$ cat config.mk
export PLATFORM = asap7
export DESIGN_NAME = led_matrix_driver
export DESIGN_NICKNAME = d
export VERILOG_FILES = /design/src/rtl/led_matrix_pkg.sv /design/src/rtl/row_timer.sv /design/src/rtl/led_matrix_driver.sv
export SDC_FILE = /design/constraint.sdc
export NUM_CORES = 1
export LEC_CHECK = 0
export BUFFER_PORTS_ARGS = -buffer_cell BUFx2_ASAP7_75t_R
export CORE_MARGIN = 3
export CORE_UTILIZATION = 59
export CORNER = BC
export DETAILED_ROUTE_END_ITERATION = 10
export PLACE_DENSITY = 0.81
export SKIP_LAST_GASP = 1
export SLEW_MARGIN = 10
export SYNTH_ARGS = -nofsm -noshare
export SYNTH_HDL_FRONTEND = slang
export SYNTH_SLANG_ARGS = --single-unit
$ cat constraint.sdc
# times in ps, capacitances in fF
create_clock -name CLOCK_50 -period 290 [get_ports CLOCK_50]
set_clock_uncertainty 5 [all_clocks]
set_input_delay 58 -clock CLOCK_50 [delete_from_list [all_inputs] [get_ports CLOCK_50]]
set_output_delay 58 -clock CLOCK_50 [all_outputs]
set_load 3 [all_outputs]
$ cat src/rtl/led_matrix_pkg.sv
// Shared constants and tile-bit mapping for the 4x4 LED matrix and keypad.
// A frame word uses the same layout as the keypad pad word.
package led_matrix_pkg;

    localparam int unsigned ROWS    = 4;
    localparam int unsigned COLS    = 4;
    localparam int unsigned FRAME_W = 16;

    localparam int unsigned ROW_W = $clog2(ROWS);
    localparam int unsigned COL_W = $clog2(COLS);
    localparam int unsigned BIT_W = $clog2(FRAME_W);

    typedef logic [ROW_W-1:0] row_idx_t;
    typedef logic [COL_W-1:0] col_idx_t;
    typedef logic [BIT_W-1:0] bit_idx_t;

    // Row 0 occupies the top nibble, and column 0 is the MSB of each nibble.
    function automatic bit_idx_t tile_bit(input row_idx_t row, input col_idx_t col);
        return bit_idx_t'(FRAME_W - 1) - bit_idx_t'(COLS) * bit_idx_t'(row) - bit_idx_t'(col);
    endfunction

endpackage

$ cat src/rtl/row_timer.sv
// Row slot timer: this module counts cycles within a row slot and steps the scanned row.
// It also flags the blanking phase, the end of each slot, and the end of each frame.
module row_timer
    import led_matrix_pkg::*;
#(
    parameter int unsigned ROW_CYCLES   = 125000,
    parameter int unsigned BLANK_CYCLES = 500
) (
    input  logic     clk_i,
    input  logic     reset_i,
    output row_idx_t row_o,
    output logic     blank_c,
    output logic     row_end_c,
    output logic     frame_end_c
);

    localparam int unsigned CNT_W = (ROW_CYCLES > 1) ? $clog2(ROW_CYCLES) : 1;

    logic [CNT_W-1:0] cnt_q, cnt_d;
    row_idx_t         row_q, row_d;

    always_comb begin
        row_end_c   = (cnt_q == CNT_W'(ROW_CYCLES - 1));
        blank_c     = (cnt_q < CNT_W'(BLANK_CYCLES));
        frame_end_c = row_end_c && (row_q == row_idx_t'(ROWS - 1));
        cnt_d       = row_end_c ? '0 : cnt_q + CNT_W'(1);
        row_d       = row_end_c ? row_q + row_idx_t'(1) : row_q;
    end

    always_ff @(posedge clk_i) begin
        if (reset_i) begin
            cnt_q <= '0;
            row_q <= '0;
        end else begin
            cnt_q <= cnt_d;
            row_q <= row_d;
        end
    end

    assign row_o = row_q;

endmodule

$ cat src/rtl/led_matrix_driver.sv
// Time-multiplexed 4x4 LED matrix driver with a double-buffered frame input.
// The buffers swap only at the frame boundary, so a displayed frame never tears.
module led_matrix_driver
    import led_matrix_pkg::*;
#(
    parameter int unsigned ROW_CYCLES   = 125000,
    parameter int unsigned BLANK_CYCLES = 500
) (
    input  logic               CLOCK_50,
    input  logic               reset,
    input  logic               enable,
    input  logic [FRAME_W-1:0] frame_in,
    input  logic               frame_valid,
    output logic               frame_ready,
    output logic [ROWS-1:0]    rows,
    output logic [COLS-1:0]    cols,
    output logic               frame_start
);

    row_idx_t row;
    logic     blank;
    logic     frame_end;
    logic     unused_row_end;

    row_timer #(
        .ROW_CYCLES  (ROW_CYCLES),
        .BLANK_CYCLES(BLANK_CYCLES)
    ) u_row_timer (
        .clk_i      (CLOCK_50),
        .reset_i    (reset),
        .row_o      (row),
        .blank_c    (blank),
        .row_end_c  (unused_row_end),
        .frame_end_c(frame_end)
    );

    logic [ROWS-1:0]    rows_q, rows_d;
    logic [COLS-1:0]    cols_q, cols_d;
    logic               frame_start_q, frame_start_d;
    logic [FRAME_W-1:0] active_q, active_d;
    logic [FRAME_W-1:0] shadow_q, shadow_d;
    logic               shadow_full_q, shadow_full_d;

    // Next drive values. The matrix is dark while blanking or when disabled.
    always_comb begin
        rows_d = '1;
        cols_d = '0;
        if (!blank && enable) begin
            rows_d[row] = 1'b0;
            for (int c = 0; c < int'(COLS); c++) begin
                cols_d[c] = active_q[tile_bit(row, col_idx_t'(c))];
            end
        end
    end

    // Shadow/active buffering. A full shadow blocks accepts, so a swap and an accept never coincide.
    always_comb begin
        active_d      = active_q;
        shadow_d      = shadow_q;
        shadow_full_d = shadow_full_q;
        frame_start_d = frame_end;
        if (frame_end && shadow_full_q) begin
            active_d      = shadow_q;
            shadow_full_d = 1'b0;
        end else if (frame_valid && !shadow_full_q) begin
            shadow_d      = frame_in;
            shadow_full_d = 1'b1;
        end
    end

    always_ff @(posedge CLOCK_50) begin
        if (reset) begin
            rows_q        <= '1;
            cols_q        <= '0;
            frame_start_q <= 1'b0;
            active_q      <= '0;
            shadow_q      <= '0;
            shadow_full_q <= 1'b0;
        end else begin
            rows_q        <= rows_d;
            cols_q        <= cols_d;
            frame_start_q <= frame_start_d;
            active_q      <= active_d;
            shadow_q      <= shadow_d;
            shadow_full_q <= shadow_full_d;
        end
    end

    assign frame_ready = !shadow_full_q;
    assign rows        = rows_q;
    assign cols        = cols_q;
    assign frame_start = frame_start_q;

endmodule

==> metrics.csv, run 1 <==
metric;value;unit
cts-buffers-inserted;9;
grt_pass1_vias;2320;
synthSimpleGateAreaFrac;25.28;%
cts_num_sinks;61;
dp_hpwl;488.7;microns
fill_cells;342;
hold_viol;0;
peakVddDrop;3.039;mV
finalCritPeriodShare;82.47;%
cp_cell_sequence;OR3x1 > OR5x1 > NOR3x1 > OA211x2;
clock_latency;45;ps
ys_ff_latch;61;
post-cts-setup-buffers;0;
maxCapViolations;0;
synth-compound-area-share;17.36;%
rsz0062_at_grt;false;
worstSetupStartpointType;flop;
placed_cells;368;
wl_per_cell;1.742;microns
synthTopCellsByArea;DFFHQNx1 (45%), OA211x2 (13%), NAND2x1 (7.1%), INVx1 (5.9%), OR4x1 (5.5%);
worst_slew_pin_slew;90.15;ps
min-delay-start;reset;
cts.reportedPaths.clkPinSlew;23;ps
insertedDiodeCount;0;
endpoint_kind;flop;
grt_pass1_wl;1075;microns
ys_seq_area_share;45.35;%
fp.dieW;14.15;microns
io_buffers;29;
initialDrtViolationCount;104;
avgSynthCellArea;0.1321;sq um
start_util;61.84;%
area_growth;11.52;%
multi_input_area;17.36;sq um
seq_area;17.79;sq um
path_delay_family;simple AND/OR/NAND/NOR gates;
yosys_warnings;1;
die-height;14.15;microns
cp.arrival;271;ps
synth.top_cell.area_share;45.35;%
critPathSlowestCell;DFFHQNx1;
die-area;200.3;sq um
total_power;0.6501;mW
r2r-end;active_q[14];
synthesis.nets;317;
hold_depth;2;
required;322;ps
cts_buffer_depth;2;
slew_violations;0;
yosys.area.top_type;DFFHQNx1;
vias_per_cell;6.846;
syn_inst;297;
grt_use_total;4.148;%
critPathBufInv;0;
outcome;finished, final reports clean;
worstPathMaxFanout;17;
wl;669;microns
max_stage_delay;55;ps
grt_max_degree;36;
crit-reg2reg-launch;u_row_timer.cnt_q[0];
fin_crit;239.2;ps
tns;0;ps
globalplace.congestion;0.5170;
ctsResizeCount;0;
powerDensity;14860;nW/um^2
fin_cells;384;
finalSetupViolCount;0;
holdBufCountCts;0;
synth_area;39.22;sq um
dr.pass1.iters;4;
utilization;68.97;%
cts_tree;built;
min_path_type;in -> reg;
coreArea;63.42;sq um
p_leak;27.08;nW
drc;0;
worst_r2r_path_depth;4;
cts_root_buf;BUFx2;
synth_comb_area_leader;simple AND/OR/NAND/NOR gates;
cts_max_level;3;
synth_fa_ha_area_share;0;%
grt_overflow;0;
antenna_left;0;
fmax;4181;MHz
drive_above_1_share;35.58;%
critPathKind;reg -> reg;
hold_path_end;shadow_full_q;
synthDistinctLibCells;26;
io_pins;30;
rows;29;
vias;2629;
slew_headroom;71.83;%
synth-xor-area-share;1.636;%
final_nets;341;
ff2ff_setup_slack;51;ps
layout make-up:
type                    count  area share (%)
clock buffers              16           4.633
well taps                  58           3.867
repair buffers             34           5.833
inverters                  53           5.300
flip-flops and latches     61           40.67
multi-input cells         162           39.70
synthesized netlist by cell type:
library cell / n
OR2x2: 3
NAND3x1: 1
INVx1: 53
OA21x2: 5
XNOR2x2: 2
NOR3x1: 4
AND3x2: 4
AOI211x1: 1
OR3x1: 13
OR5x1: 4
BUFx2: 16
NAND2x1: 32
AO31x2: 1
AO21x1: 2
BUFx3: 2
AND3x1: 9
OAI21x1: 6
AND2x2: 2
AND2x4: 4
XOR2x2: 2
BUFx6f: 2
AND5x1: 3
OA211x2: 43
BUFx4f: 1
DFFHQNx1: 61
OR4x1: 21
worst max-delay path by stage:
stage                          startpoint           end  slack [ps]  cells past startpoint
floorplan           u_row_timer.cnt_q[13]  active_q[10]          78                      6
global placement     u_row_timer.cnt_q[0]   active_q[5]          55                      4
detailed placement  u_row_timer.cnt_q[13]   active_q[2]          52                      4
CTS                 u_row_timer.cnt_q[13]  active_q[15]          54                      4
global route         u_row_timer.cnt_q[0]  active_q[15]          47                      4
finish               u_row_timer.cnt_q[0]  active_q[14]          51                      4
metrics by stage:
stage | instance area (sq um) | worst slack [ps] | hold WS (ps)
global placement | 41.71 | 54.55 | 42.50
global route | 43.74 | 46.96 | 19.04
CTS | 43.74 | 53.59 | 19.85
finish | 43.74 | 50.84 | 21.27
detailed placement | 41.71 | 52.07 | 42.90
floorplan | 39.22 | 77.82 | 43.93
power breakdown:
group          total (mW)  switching, mW  internal (mW)
registers           0.332        0.00777          0.325
logic              0.0371         0.0175         0.0196
clock network       0.281          0.115          0.166
total               0.650          0.140          0.510
registers in the layout, summed over array words and instances (netlist names):
name	count
active_q	16
u_row_timer.row_o	2
frame_start	1
cols	4
shadow_full_q	1
rows	4
shadow_q	16
u_row_timer.cnt_q	17
cells by family after synthesis:
kind of cell    after synthesis
simple gates                100
buf+inv                      74
flops                        61
compound gates               58
xor+xnor                      4
layout by cell type (no fill, tap or decap), drive strengths merged, types with 4 or more instances in the layout:
| cell | instances |
|---|---|
| NOR3 | 4 |
| BUF | 50 |
| OR5 | 4 |
| OA21 | 5 |
| DFFHQN | 61 |
| NAND2 | 32 |
| OAI21 | 6 |
| AND3 | 13 |
| INV | 53 |
| OA211 | 43 |
| AND2 | 6 |
| OR4 | 21 |
| OR3 | 13 |
layer usage:
metal	track usage (%)	wire length, microns
M5	1.642	21
M2	9.681	291
M6	0	0
M7	0	0
M4	2.633	87
M3	6.579	269
Note: power is estimated with default switching activity, not from simulation.
==> run 2, diff against run 1 <==
--- a/config.mk
+++ b/config.mk
@@ -7,10 +7,10 @@
 export LEC_CHECK = 0
 export BUFFER_PORTS_ARGS = -buffer_cell BUFx2_ASAP7_75t_R
 export CORE_MARGIN = 3
-export CORE_UTILIZATION = 59
+export CORE_UTILIZATION = 53
 export CORNER = BC
 export DETAILED_ROUTE_END_ITERATION = 10
-export PLACE_DENSITY = 0.81
+export PLACE_DENSITY = 0.77
 export SKIP_LAST_GASP = 1
 export SLEW_MARGIN = 10
 export SYNTH_ARGS = -nofsm -noshare
==> constraint.sdc (replaced) <==
# times in ps, capacitances in fF
create_clock -name CLOCK_50 -period 220 [get_ports CLOCK_50]
set_clock_uncertainty 5 [all_clocks]
set_input_delay 44 -clock CLOCK_50 [delete_from_list [all_inputs] [get_ports CLOCK_50]]
set_output_delay 44 -clock CLOCK_50 [all_outputs]
set_load 3 [all_outputs]
==> run 2 against run 1 <==
Against the previous run: via count rose by 1.2%; utilization shrank 3.7 points; sequential cell count is the same; die area up 6.4%; hold slack worse by 14 ps; register-to-register slack got worse by 46 ps; clock-buffer cell count shrank 1; sequential power grew 32%; global-route usage hardly changed; maximum frequency rose by 11%; critical endpoint is now active_q[15].
==> metrics.csv, run 2 (synthesized netlist as in run 1, its figures left out) <==
metric;value;unit;change
finalCritPeriodShare;97.80;%;+15 points
path_delay_family;simple AND/OR/NAND/NOR gates;;
worst_slew_pin_slew;71.13;ps;-19.03 ps
slew_headroom;77.77;%;+5.9 points
cp.depth;5;;+1
grt_pass1_vias;2409;;+3.8%
required;259;ps;-63 ps
fin_cells;402;;+4.7%
drc;0;;unchanged
fp.dieW;14.60;microns;+3.2%
hold_viol;0;;unchanged
die-height;14.60;microns;+3.2%
fmax;4648;MHz;+11%
total_power;0.8382;mW;+29%
finalInstanceArea;45.10;sq um;+3.1%
rsz0062_at_grt;false;;
min_path_type;in -> reg;;
cp.arrival;254;ps;-17 ps
die-area;213.2;sq um;+6.4%
slew_violations;0;;unchanged
cts_num_sinks;61;;unchanged
area_growth;14.98;%;
final_nets;357;;+4.7%
wl;712;microns;+6.4%
dr.pass1.iters;4;;unchanged
p_leak;29.35;nW;+8.4%
tns;0;ps;unchanged
critPathSlowestCell;DFFHQNx2;;
ctsResizeCount;0;;unchanged
finalSetupViolCount;0;;unchanged
grt_pass1_wl;1157;microns;+7.6%
top_register;u_row_timer.cnt_q;;
drive_above_1_share;38.89;%;+3.3 points
final_cell_mix;DFFHQNx1 (60), INVx1 (53), OA211x2 (43);;
placed_cells;386;;+4.9%
io_buffers;29;;unchanged
vias;2660;;+1.2%
fill_cells;369;;+7.9%
maxCapViolations;0;;unchanged
cts_tree;built;;
max_stage_delay;54;ps;about the same
multi_input_area;17.36;sq um;unchanged
globalplace.congestion;0.5642;;+9.1%
worstPathMaxFanout;15;;-2
grt_max_degree;36;;unchanged
worst_r2r_path_depth;5;;+1
clock_latency;45;ps;about the same
rows;30;;+3.4%
place_area;43.23;sq um;+3.6%
powerDensity;18590;nW/um^2;+25%
initialDrtViolationCount;144;;+38%
layout_commonest_cell;DFFHQNx1;;
cts_root_buf;BUFx2;;
dp_hpwl;508.3;microns;+4.0%
cts_buffer_depth;2;;unchanged
post-cts-setup-buffers;0;;unchanged
hold_depth;2;;unchanged
start_util;56.75;%;-5.1 points
critPathBufInv;1;;+1
cts.reportedPaths.clkPinSlew;23;ps;about the same
cp_cell_sequence;OR3x1 > OR5x1 > BUFx6f > OR4x1 > OA211x2;;
reg_top3;u_row_timer.cnt_q x17, active_q x16, shadow_q x16;;
endpoint_kind;flop;;
io_pins;30;;unchanged
antenna_left;0;;unchanged
fin_crit;215.2;ps;-24.00 ps
holdBufCountCts;0;;unchanged
grt_use_total;4.187;%;+0.039 points
seq_area;17.80;sq um;about the same
largest_reg_flops;17;;unchanged
cts-buffers-inserted;9;;unchanged
insertedDiodeCount;0;;unchanged
outcome;finished, final reports clean;;
wl_per_cell;1.771;microns;+1.7%
cts_max_level;3;;unchanged
critPathKind;reg -> reg;;
worstSetupStartpointType;flop;;
grt_overflow;0;;unchanged
coreArea;69.11;sq um;+9.0%
vias_per_cell;6.617;;-3.4%
peakVddDrop;4.660;mV;+53%
[run 2: cell types whose count changed in the layout (fill, tap and decap cells not counted), sizes merged]
cell  delta
INV      +1
BUF     +15
[run 2: path summary, 6_finish.rpt]
| path | start | to | slack (ps) |
|---|---|---|---|
| min | reset | shadow_full_q | 7 |
| max reg2reg | u_row_timer.cnt_q[2] | active_q[15] | 5 |
| max | u_row_timer.cnt_q[2] | active_q[15] | 5 |
| min reg2reg | shadow_full_q | shadow_full_q | 45 |
[run 2: report_power, final]
part	switching [mW]	internal [mW]	total, mW	leakage (nW)
logic	0.0251	0.0277	0.0528	18.0
registers	0.00966	0.428	0.438	9.86
clock network	0.153	0.195	0.348	1.48
[run 2: cell type report]
class | count | share of cell area [%]
clock buffer | 15 | 3.944
clock inverter | 1 | 0.1617
inverter | 53 | 5.141
multi-input combinational | 162 | 38.51
sequential | 61 | 39.48
tap | 60 | 3.880
timing repair buffer | 50 | 8.891
[run 2: metal layers]
metal  wire, microns  track usage [%]  vias up
M5                31            2.182        0
M3               289            6.680      159
M4                88            2.093       21
M7                 0                0        -
M2               303            9.726     1383
M1                 -                -     1097
M6                 0                0        0
[run 2: per-stage QoR]
stage | setup WS [ps] | hold WS, ps | utilization [%]
6_report | 4.834 | 6.949 | 65.25
5_1_grt | 0.004746 | 4.898 | 65.25
4_1_cts | 5.899 | 4.769 | 65.23
3_5_place_dp | 1.081 | 44.27 | 62.55
3_3_place_gp | 6.660 | 44.02 | 62.55
2_1_floorplan | 7.824 | 34.81 | -
==> run 3, diff against run 2 <==
--- a/config.mk
+++ b/config.mk
@@ -6,11 +6,13 @@
 export NUM_CORES = 1
 export LEC_CHECK = 0
 export BUFFER_PORTS_ARGS = -buffer_cell BUFx2_ASAP7_75t_R
+export CELL_PAD_IN_SITES_DETAIL_PLACEMENT = 1
+export CELL_PAD_IN_SITES_GLOBAL_PLACEMENT = 1
 export CORE_MARGIN = 3
-export CORE_UTILIZATION = 53
+export CORE_UTILIZATION = 42
 export CORNER = BC
 export DETAILED_ROUTE_END_ITERATION = 10
-export PLACE_DENSITY = 0.77
+export PLACE_DENSITY_LB_ADDON = 0.1
 export SKIP_LAST_GASP = 1
 export SLEW_MARGIN = 10
 export SYNTH_ARGS = -nofsm -noshare
==> run 3 against run 2 <==
Against the previous run: combinational power increased by 4.5%; global-route usage decreased by 0.27 points; final cell count increased by 3.7%; non-clock buffer count increased by 7; critical path depth unchanged; final area increased by 2.4%; sequential share of layout area decreased by 0.95 points; power increased by 5.0%; critical path type unchanged.
==> metrics.csv, run 3 (synthesized netlist as in run 1, its figures left out) <==
metric;value;unit;change
post-place-ws;11.14;ps;+10.06 ps
critPathKind;reg -> reg;;
required;260;ps;about the same
layout_commonest_cell;DFFHQNx1;;
grt_pass1_vias;2518;;+4.5%
wl_per_cell;1.866;microns;+5.3%
rsz0062_at_grt;false;;
placed_cells;401;;+3.9%
maxCapViolations;0;;unchanged
grt_overflow;0;;unchanged
hold_viol;0;;unchanged
finalSetupViolCount;0;;unchanged
vias;2637;;-0.86%
drc;0;;unchanged
utilization;52.33;%;-13 points
grt_max_degree;36;;unchanged
worst_slew_pin_slew;62.35;ps;-8.776 ps
antenna_left;0;;unchanged
fin_crit;207.3;ps;-7.844 ps
grt_use_total;3.912;%;-0.27 points
endpoint_kind;flop;;
die-area;245.3;sq um;+15%
io_buffers;29;;unchanged
wl_m4;63;microns;-28%
largest_reg_flops;17;;unchanged
drive_above_1_share;39.83;%;+0.94 points
finalCritPeriodShare;94.24;%;-3.6 points
cts_max_level;3;;unchanged
worstSetupStartpointType;flop;;
total_power;0.8804;mW;+5.0%
globalplace.congestion;0.5406;;-4.2%
powerDensity;19070;nW/um^2;+2.6%
die-height;15.66;microns;+7.3%
area_growth;17.73;%;
initialDrtViolationCount;72;;-50%
ctsResizeCount;0;;unchanged
dr.pass1.iters;4;;unchanged
grt_pass1_wl;1243;microns;+7.4%
start_util;44.45;%;-12 points
reg_top3;u_row_timer.cnt_q x17, active_q x16, shadow_q x16;;
holdBufCountCts;0;;unchanged
peakVddDrop;5.688;mV;+22%
dp_hpwl;571.4;microns;+12%
wl_m2;387;microns;+28%
place_area;44.08;sq um;+2.0%
cp.arrival;247;ps;-7 ps
cts_num_sinks;61;;unchanged
cp_cell_sequence;OR3x1 > OR5x1 > BUFx3 > OR4x1 > OA211x2;;
worstPathMaxFanout;16;;+1
finalInstanceArea;46.17;sq um;+2.4%
critPathSlowestCell;OR5x1;;
max_stage_delay;49;ps;-5 ps
final_nets;364;;+2.0%
insertedDiodeCount;0;;unchanged
fin_cells;417;;+3.7%
top_register;u_row_timer.cnt_q;;
io_pins;30;;unchanged
cts.reportedPaths.clkPinSlew;23;ps;about the same
fmax;4823;MHz;+3.8%
worst_r2r_path_depth;5;;unchanged
rows;34;;+13%
holdWs;5.125;ps;-1.825 ps
fp.dieW;15.66;microns;+7.3%
wl;778;microns;+9.3%
post-cts-setup-buffers;0;;unchanged
tns;0;ps;unchanged
vias_per_cell;6.324;;-4.4%
slew_headroom;80.52;%;+2.7 points
hold_depth;2;;unchanged
slew_violations;0;;unchanged
cts-buffers-inserted;9;;unchanged
outcome;finished, final reports clean;;
clock_latency;45;ps;about the same
cts_tree;built;;
wl_m3;302;microns;+4.5%
min_path_type;in -> reg;;
cts_root_buf;BUFx2;;
final_cell_mix;DFFHQNx1 (61), INVx1 (53), OA211x2 (43);;
worst_slack;12.68;ps;+7.844 ps
coreArea;88.24;sq um;+28%
cts_buffer_depth;2;;unchanged
p_leak;30.57;nW;+4.2%
[run 3: changes by cell type in the layout (fill, tap and decap cells not counted)]
cell	change
INVx3	-1
BUFx12	-1
BUFx24	+1
DFFHQNx1	+1
BUFx4f	+1
DFFHQNx2	-1
BUFx3	+7
[run 3: worst max-delay path: cells and delay by family (launching register included)]
family,cells,cell delay (ps)
buf+inv,1,30
flops,1,41
compound gates,1,26
simple gates,3,102
[run 3: path summary, 6_finish.rpt]
path / slack [ps] / end / start
min reg2reg: 43 / shadow_full_q / shadow_full_q
max reg2reg: 13 / active_q[9] / u_row_timer.cnt_q[15]
min: 5 / shadow_full_q / reset
max: 13 / active_q[9] / u_row_timer.cnt_q[15]
[run 3: area by class of cell]
class / count / area, sq um
clock buffers: 16 / 2.100
flip-flops and latches: 61 / 17.79
well taps: 68 / 1.983
multi-input cells: 162 / 17.36
inverters: 53 / 2.318
repair buffers: 57 / 4.622
fillers: 609 / 42.06
[run 3: where the power goes]
group	leakage (nW)	internal (mW)	total, mW	switching, mW
sequential	9.82	0.428	0.436	0.00787
clock	1.75	0.233	0.390	0.156
combinational	19.0	0.0287	0.0552	0.0266
[run 3: routing by layer]
metal	global-route usage, %	vias to the layer above	share of wire [%]
M7	0	-	0
M6	0	0	0
M5	1.508	0	3.1
M4	1.980	18	8.1
M3	6.024	94	39
M2	9.789	1414	50
M1	-	1111	-
